$ cat src/rtl/fifo_ctrl.sv
// FIFO controller for an external async-read RAM: zero added read latency, push visible after its edge.
// Backpressure: o_push_ready = !o_full (no same-cycle pop bypass); optional o_level via FIFO_CTRL_LEVEL_EN.
module fifo_ctrl #(
  parameter int DATA_WIDTH   = 8,
  parameter int RAM_DEPTH    = 8,
  parameter int AFULL_THRESH = RAM_DEPTH - 2,
  localparam int AW          = $clog2(RAM_DEPTH)
) (
  input  logic                  clk,
  input  logic                  n_rst,
  input  logic                  i_flush,
  input  logic                  i_push_valid,
  output logic                  o_push_ready,
  input  logic [DATA_WIDTH-1:0] i_push_data,
  output logic                  o_pop_valid,
  input  logic                  i_pop_ready,
  output logic [DATA_WIDTH-1:0] o_pop_data,
  output logic                  o_ram_wr_en,
  output logic [AW-1:0]         o_ram_wr_addr,
  output logic [DATA_WIDTH-1:0] o_ram_wr_data,
  output logic                  o_ram_rd_en,
  output logic [AW-1:0]         o_ram_rd_addr,
  input  logic [DATA_WIDTH-1:0] i_ram_rd_data,
  output logic                  o_full,
  output logic                  o_empty,
  output logic                  o_afull
`ifdef FIFO_CTRL_LEVEL_EN
  ,
  output logic [AW:0]           o_level
`endif
);

  logic [AW:0] wr_ptr;
  logic [AW:0] rd_ptr;
  logic [AW:0] occ;
  logic        push_acc;
  logic        pop_acc;

  // Wrap bit distinguishes full from empty when the address bits coincide.
  assign o_empty = (wr_ptr == rd_ptr);
  assign o_full  = (wr_ptr[AW-1:0] == rd_ptr[AW-1:0]) && (wr_ptr[AW] != rd_ptr[AW]);
  assign occ     = wr_ptr - rd_ptr;
  assign o_afull = (32'(occ) >= AFULL_THRESH);

  assign o_push_ready = !o_full;
  assign o_pop_valid  = !o_empty;

  // n_rst gates the write strobe so the RAM sees no write while reset is held.
  assign push_acc = i_push_valid && !o_full && !i_flush && n_rst;
  assign pop_acc  = o_pop_valid && i_pop_ready && !i_flush;

  assign o_ram_wr_en   = push_acc;
  assign o_ram_wr_addr = wr_ptr[AW-1:0];
  assign o_ram_wr_data = i_push_data;
  assign o_ram_rd_en   = !o_empty;
  assign o_ram_rd_addr = rd_ptr[AW-1:0];
  assign o_pop_data    = i_ram_rd_data;

`ifdef FIFO_CTRL_LEVEL_EN
  assign o_level = occ;
`endif

  always_ff @(posedge clk or negedge n_rst) begin
    if (!n_rst) begin
      wr_ptr <= '0;
      rd_ptr <= '0;
    end else if (i_flush) begin
      wr_ptr <= '0;
      rd_ptr <= '0;
    end else begin
      if (push_acc) wr_ptr <= wr_ptr + (AW+1)'(1);
      if (pop_acc)  rd_ptr <= rd_ptr + (AW+1)'(1);
    end
  end

endmodule

$ cat config.mk
export PLATFORM = ihp-sg13g2
export DESIGN_NAME = fifo_ctrl
export DESIGN_NICKNAME = d
export VERILOG_FILES = /design/src/rtl/fifo_ctrl.sv
export SDC_FILE = /design/constraint.sdc
export NUM_CORES = 1
export LEC_CHECK = 0
export BUFFER_PORTS_ARGS = -buffer_cell sg13g2_buf_2
export CAP_MARGIN = 20
export CORE_AREA = 20 20 83 86
export CTS_CLUSTER_DIAMETER = 40
export DETAILED_ROUTE_END_ITERATION = 6
export DIE_AREA = 0 0 103 106
export GPL_TIMING_DRIVEN = 0
export HOLD_SLACK_MARGIN = 0.06
export PLACE_DENSITY_LB_ADDON = 0.08
export SLEW_MARGIN = 25
export SYNTH_ARGS = -nofsm -noshare
export SYNTH_HDL_FRONTEND = slang
export SYNTH_SLANG_ARGS = --single-unit
$ cat constraint.sdc
create_clock -name clk -period 2.7 [get_ports clk]
set_input_delay 0.135 -clock clk [delete_from_list [all_inputs] [get_ports clk]]
set_output_delay 0.135 -clock clk [all_outputs]
set_load 0.02 [all_outputs]
# ---- Word level (Yosys, flattened, before mapping)
# Cells that the tools add are included.
# Widths: inputs -> output; s select.
dict set report op_classes {
  addsub 3
  magnitude_cmp 1
  eq_ne 3
  mux 4
  n_reduce_logical 11
}
# cell n
set ops {}
lappend ops {{$mux 4} 4}
lappend ops {{$add 4x1->4 const B} 2}
lappend ops {{$logic_and 1x1->1} 6}
lappend ops {{$eq 4x4->1} 1}
lappend ops {{$ge 4x3->1 const B} 1}
lappend ops {{$reduce_bool 2->1} 2}
lappend ops {{$sub 4x4->4} 1}
lappend ops {{$eq 3x3->1} 1}
lappend ops {{$logic_not 1->1} 3}
lappend ops {{$ne 1x1->1} 1}
dict set report totals {
  ff_bits 8
  in_bits 21
  out_inout_bits 29
  elab_cells 24
}

# ---- Depth between registers and ports, before layout
# Gate-level depths: netlist of the first run.
dict set report logic_depth {
  depth_word 8
  depth_mapped 5
  mapped_depth_nobuf 4
}

# ---- Worst setup path after synthesis of the first run
# Ideal clock, no wire load.
dict set report synth_path {
  path_type {flip-flop to output port}
  from {register rd_ptr[0]}
  to {output o_ram_rd_en}
  t_arrival_ns 1.144
  path_slack_ns 1.421
  stages_incl_launch_ff 6
  n_path_buf 2
  cell_sequence {dfrbpq_1 > buf_4 > xor2_1 > nor4_2 > inv_1 > buf_1}
}
dict set report synth_via {
  elab_chain_len 2
}
# item line
set synth_lines {}
lappend synth_lines {{start: declaration} 34} ;# logic [AW:0] rd_ptr;
lappend synth_lines {{start signal: assignment} 72} ;# if (pop_acc) rd_ptr <= rd_ptr + (AW+1)'(1);
lappend synth_lines {{$eq 4x4->1} 40} ;# assign o_empty = (wr_ptr == rd_ptr);
lappend synth_lines {{via o_empty} 25} ;# output logic o_empty,
lappend synth_lines {{$logic_not 1->1} n/a}
lappend synth_lines {{end: declaration} 21} ;# output logic o_ram_rd_en,
# The timed path passes the listed nets, and every way through them passes these cells.

# ---- Worst setup path after layout of the first run
dict set report layout_path {
  from {register rd_ptr[0]}
  to {output o_ram_rd_en}
}
dict set report layout_via {
  elab_chain_len 2
}
# item line
set layout_lines {}
lappend layout_lines {{$eq 4x4->1} 40}
lappend layout_lines {{$logic_not 1->1} 55} ;# assign o_ram_rd_en = !o_empty;
# No other way between the ends.

==> metrics, run 1 <==
status=finished clean; Worst Tran Pin Value=0.267 ns; number of synthesized register bits=8; number of remaining DRC errors=0; Seq/Total Area, Yosys=30.0%; Crit Path Class=flip-flop to primary output; Seq pwr share=55.6%; clk slew on worst S/H paths=0.05 ns; # setup viols final=0; Final Skew=just over 0.0004 ns; syn_nets=121; largest net degree at the start of global routing=9; CTS resizes=0; number of global-route vias before repair=791; final period utilization=55.4%; Root Buffer=buf_2; final antenna-violating net count=0; Final Hold Vio Count=0; total global routing overflow=0; GRT Total Usage=roughly 4.3%; initial core utilization=34.6%; max-fanout violation count=0; # hold bufs at CTS=0; core footprint=0.00377 mm²; std cell rows=16; Iter 0 DRT Violations=46; Psw=0.0759 mW; Data arrival, critical path=1.36 ns; Ports=50; Worst EP required=2.57 ns; reg-to-reg endpoint=wr_ptr[3]; CP Max Fanout=8; drt wl/cell=22.9 µm; Die Height=106 µm; worst hold path type=input pin to flip-flop; Clk pwr share=between 10% and 20%; worst setup path startpoint=rd_ptr[0]; die area=between 0.01 and 0.015 mm²; Sinks on Clock Net=8; ant diodes=0; drt total wl=~3.3 mm; Power, Total=0.296 mW; vias per inst=5.28; Synth cell types=26; Max Root-Sink Buffers=2; most frequent cells in the layout=buf_2, buf_1, a21oi_1, o21ai_1, dfrbpq_1; power per standard cell area=175 mW/mm²; commonest non-fill, non-tap cell in the layout=buf_2; syn avg cell area=around 13 µm²; Mapped Area=0.00130 mm²; f_max=668 MHz; CTS Buf Count=3; Final #Nets=167; Critical R2R Launch=rd_ptr[0]; Skew-Pair Late Insertion Delay=~0.16 ns; Placer Congestion=0.638; Tmin final=1.50 ns; TNS Setup=0 ns; cell count after synthesis=100; combinational share of power=27.1%; n_taps=0; port bufs=32; max-slew violation count=0; Startpoint Class=flip-flop; global-route wire length before repair=~5.0 mm; R2R depth=7; multi-input logic area=666 µm²; CP Capture Type=primary output; CTS tree=built; R2R setup slack=approximately 1.4 ns; Critical Path End=o_ram_rd_en; VDD IR-drop max=0.00117 V; FF+latch area=just under 400 µm²; First-pass DRT Iterations=4; DP HPWL=approximately 2.8 mm; initial antenna violation count=0; net switching fraction of the power=25.7%; postcts setup bufs=0; P_leak=between 100 and 150 nW; synthesis-to-layout area growth=29.3%; Die Width=103 µm; vias=760; Int Power=0.220 mW; H-tree level count=1; max cap viols=0; RSZ-0062 raised after global routing=no; YS warnings=1; share of cells above drive strength 1=30.6%; # fillers=260; Rel. slew slack=89.3%
## power groups by stage
stage | Combinational [mW] | Sequential, mW | Clock [mW]
after floorplan | 0.0484 | 0.168 | 0
after global placement | 0.0764 | 0.168 | 0
after detailed placement | 0.0814 | 0.167 | 0
after CTS | 0.0818 | 0.165 | 0.0514
after global routing | 0.0881 | 0.165 | 0.0552
final | 0.0802 | 0.165 | 0.0511
## per-layer routing
metal	track usage [%]	wire length (µm)
Metal2	10.0	1520
Metal3	7.44	1750
Metal4	0	36
Metal5	0	0
## worst max-delay path: stages, from the launching register on
cell	delay, ns
dfrbpq_1	0.19
buf_4	0.09
buf_1	0.15
xor2_1	0.15
nor4_2	0.20
buf_1	0.19
inv_1	0.07
buf_1	0.07
buf_2	0.09
## final cells by class
cell class	instances	area share (%)
buffer	27	13.0
clock buffer	3	1.61
inverter	5	1.61
multi-input combinational	60	39.5
sequential	8	23.2
timing repair buffer	41	21.1
## synth_stat cells (all sizes together)
cell / instances / area (µm²)
and2: 1 / 9.07
a221oi: 1 / 14.5
xnor2: 1 / 14.5
nand2: 5 / 36.3
dfrbpq: 8 / 392
nand2b: 2 / 18.1
a21o: 1 / 12.7
nand3: 3 / 27.2
nor2b: 3 / 27.2
nand4: 2 / 21.8
inv: 5 / 27.2
o21ai: 9 / 81.6
buf: 27 / 220
a21oi: 10 / 90.7
xor2: 4 / 58.1
or3: 7 / 96.2
nor4: 2 / 43.5
nor3: 3 / 34.5
mux2: 2 / 36.3
nor2: 1 / 7.26
nand3b: 2 / 25.4
a22oi: 1 / 10.8
## worst min path at each step
stage                          from         to  cells past startpoint
after detailed placement    i_flush  wr_ptr[1]                      2
final                       i_flush  wr_ptr[1]                      2
after global placement    rd_ptr[3]  rd_ptr[3]                      2
after global routing        i_flush  wr_ptr[1]                      2
after floorplan               n_rst  rd_ptr[0]                      0
after CTS                   i_flush  wr_ptr[1]                      2
## flip-flops by register name, summed over array words and instances, names as in the netlist
register / count
rd_ptr: 4
wr_ptr: 4
## logic make-up (layout without fill, tap and decap cells)
group	after synthesis	count (layout)	synth area share, %
AOI/OAI and AO/OA	22	22	16.1
DFF	8	8	30.0
buffers and inverters	32	76	18.9
xor gates and xnor gates	5	5	5.56
and+or+nand+nor	31	31	26.6
muxes	2	2	2.78
## per-stage QoR
| step | worst slack, ns | util (%) | instances | hold slack [ns] | instance area, µm² |
|---|---|---|---|---|---|
| floorplan | 1.42 | - | 100 | 0.232 | 1300 |
| global placement | 1.52 | 42.3 | 132 | 0.338 | 1590 |
| detailed placement | 1.38 | 44.0 | 141 | 0.288 | 1660 |
| CTS | 1.19 | 44.7 | 144 | 0.117 | 1690 |
| global route | 1.08 | 44.7 | 144 | 0.116 | 1690 |
| finish | 1.20 | 44.7 | 144 | 0.118 | 1690 |
Power figures use the tool's default switching activity.
==> run 2, diff against run 1 <==
clock period = 1.5 ns   (was 2.7 ns; I/O delays follow)
==> metrics, run 2 (synthesis gave the netlist of run 1 again) <==
status=finished clean; Ports=50; initial antenna violation count=0; TNS Setup=0 ns; CTS tree=built; First-pass DRT Iterations=4; worst hold path type=input pin to async pin; synthesis-to-layout area growth=30.9%; Die Width=around 100 µm; max cap viols=0; power per standard cell area=313 mW/mm²; CTS Buf Count=3; largest net degree at the start of global routing=9; Root Buffer=buf_2; die area=0.0109 mm²; Final #Nets=~170; number of remaining DRC errors=0; vias=roughly 770; Max Root-Sink Buffers=2; VDD IR-drop max=0.00210 V; core footprint=0.00377 mm²; # fillers=260; Rel. slew slack=between 80% and 90%; max-slew violation count=0; Worst EP required=1.42 ns; Final Hold Vio Count=0; DP HPWL=2.83 mm; Tmin final=1.38 ns; final antenna-violating net count=0; Startpoint Class=flip-flop; GRT Total Usage=around 4.3%; # setup viols final=0; Final Skew=0.00307 ns; P_leak=roughly 130 nW; share of cells above drive strength 1=31.7%; Worst Tran Pin Value=~0.26 ns; global-route wire length before repair=5.09 mm; initial core utilization=34.6%; drt wl/cell=23.0 µm; port bufs=32; RSZ-0062 raised after global routing=no; Iter 0 DRT Violations=21; Placer Congestion=0.638; f_max=between 700 and 800 MHz; clk slew on worst S/H paths=0.05 ns; Die Height=106 µm; Data arrival, critical path=around 1.3 ns; CP Capture Type=primary output; number of global-route vias before repair=798; final period utilization=91.7%; n_taps=0; Hold WS=0.110 ns; Largest regs=rd_ptr x4, wr_ptr x4; Skew-Pair Late Insertion Delay=between 0.15 and 0.2 ns; drt total wl=3.33 mm; Crit Path Class=flip-flop to primary output; std cell rows=16; Sinks on Clock Net=8; H-tree level count=1; commonest non-fill, non-tap cell in the layout=buf_2; max-fanout violation count=0; ant diodes=0; CP Max Fanout=8; total global routing overflow=0; most frequent cells in the layout=buf_2, buf_1, a21oi_1, o21ai_1, dfrbpq_1; vias per inst=5.28
==> run 2: cell count changes in the layout (fill, tap and decap cells not counted) <==
cell / delta
buf_2: +2
buf_1: -2
dlygate4sd3_1: +1
==> run 2: worst max-delay path, cell delays in order (launching register included) <==
cell	delay, ns
dfrbpq_1	0.19
buf_4	0.09
buf_1	0.15
xor2_1	0.14
nor4_2	0.19
buf_2	0.16
inv_1	0.06
buf_1	0.07
buf_2	0.09
==> run 2: path summary, 6_finish.rpt <==
kind / slack, ns / cells past startpoint / to / start
setup / recovery: 0.12 / 8 / o_ram_rd_en / rd_ptr[0]
hold / removal: 0.11 / 1 / wr_ptr[3] / n_rst
setup reg to reg: 0.25 / 7 / wr_ptr[3] / rd_ptr[0]
hold reg to reg: 0.36 / 2 / rd_ptr[3] / rd_ptr[3]
max in group asynchronous: 1.10 / 2 / rd_ptr[0] / n_rst
min in group clk: 0.20 / 4 / rd_ptr[0] / i_pop_ready
==> run 2: report_power, final <==
part | switching (mW) | internal (mW)
sequential | 0.00171 | 0.295
clock | 0.0509 | 0.0397
combinational | 0.0830 | 0.0640
total | 0.136 | 0.398
==> run 2: timing repair <==
item | in CTS | in global routing
endpoints found under the hold margin | 1 | 0
setup buffers | 0 | 0
gates resized for setup | 0 | 2
hold buffers | 1 | 0
endpoints found under the setup margin | 0 | 2
==> run 2: per-stage QoR <==
step           setup WS, ns  util (%)  instance area, µm²  power, mW  instances
2_1_floorplan         0.281         -                1300      0.389        100
3_3_place_gp          0.318      42.3                1590      0.441        132
3_5_place_dp          0.205      44.0                1660      0.448        141
4_1_cts              0.0523      45.1                1700      0.538        145
5_1_grt             0.00613      45.2                1710      0.557        145
6_report              0.125      45.2                1710      0.534        145
==> run 2: area by class of cell <==
class                   count  area [µm²]  share of cell area [%]
inverters                   5        27.2                    1.59
repair buffers             42         376                    22.0
clock buffers               3        27.2                    1.59
multi-input cells          60         666                    39.0
flip-flops and latches      8         392                    23.0
plain buffers              27         220                    12.9
==> run 2: per-layer routing <==
layer | GRT usage [%] | vias to the layer above | routed length (µm)
Metal3 | 7.47 | 16 | 1740
Metal2 | 10.1 | 327 | 1530
Metal5 | 0 | - | 10
Metal1 | - | 420 | -
Metal4 | 0 | 2 | 48
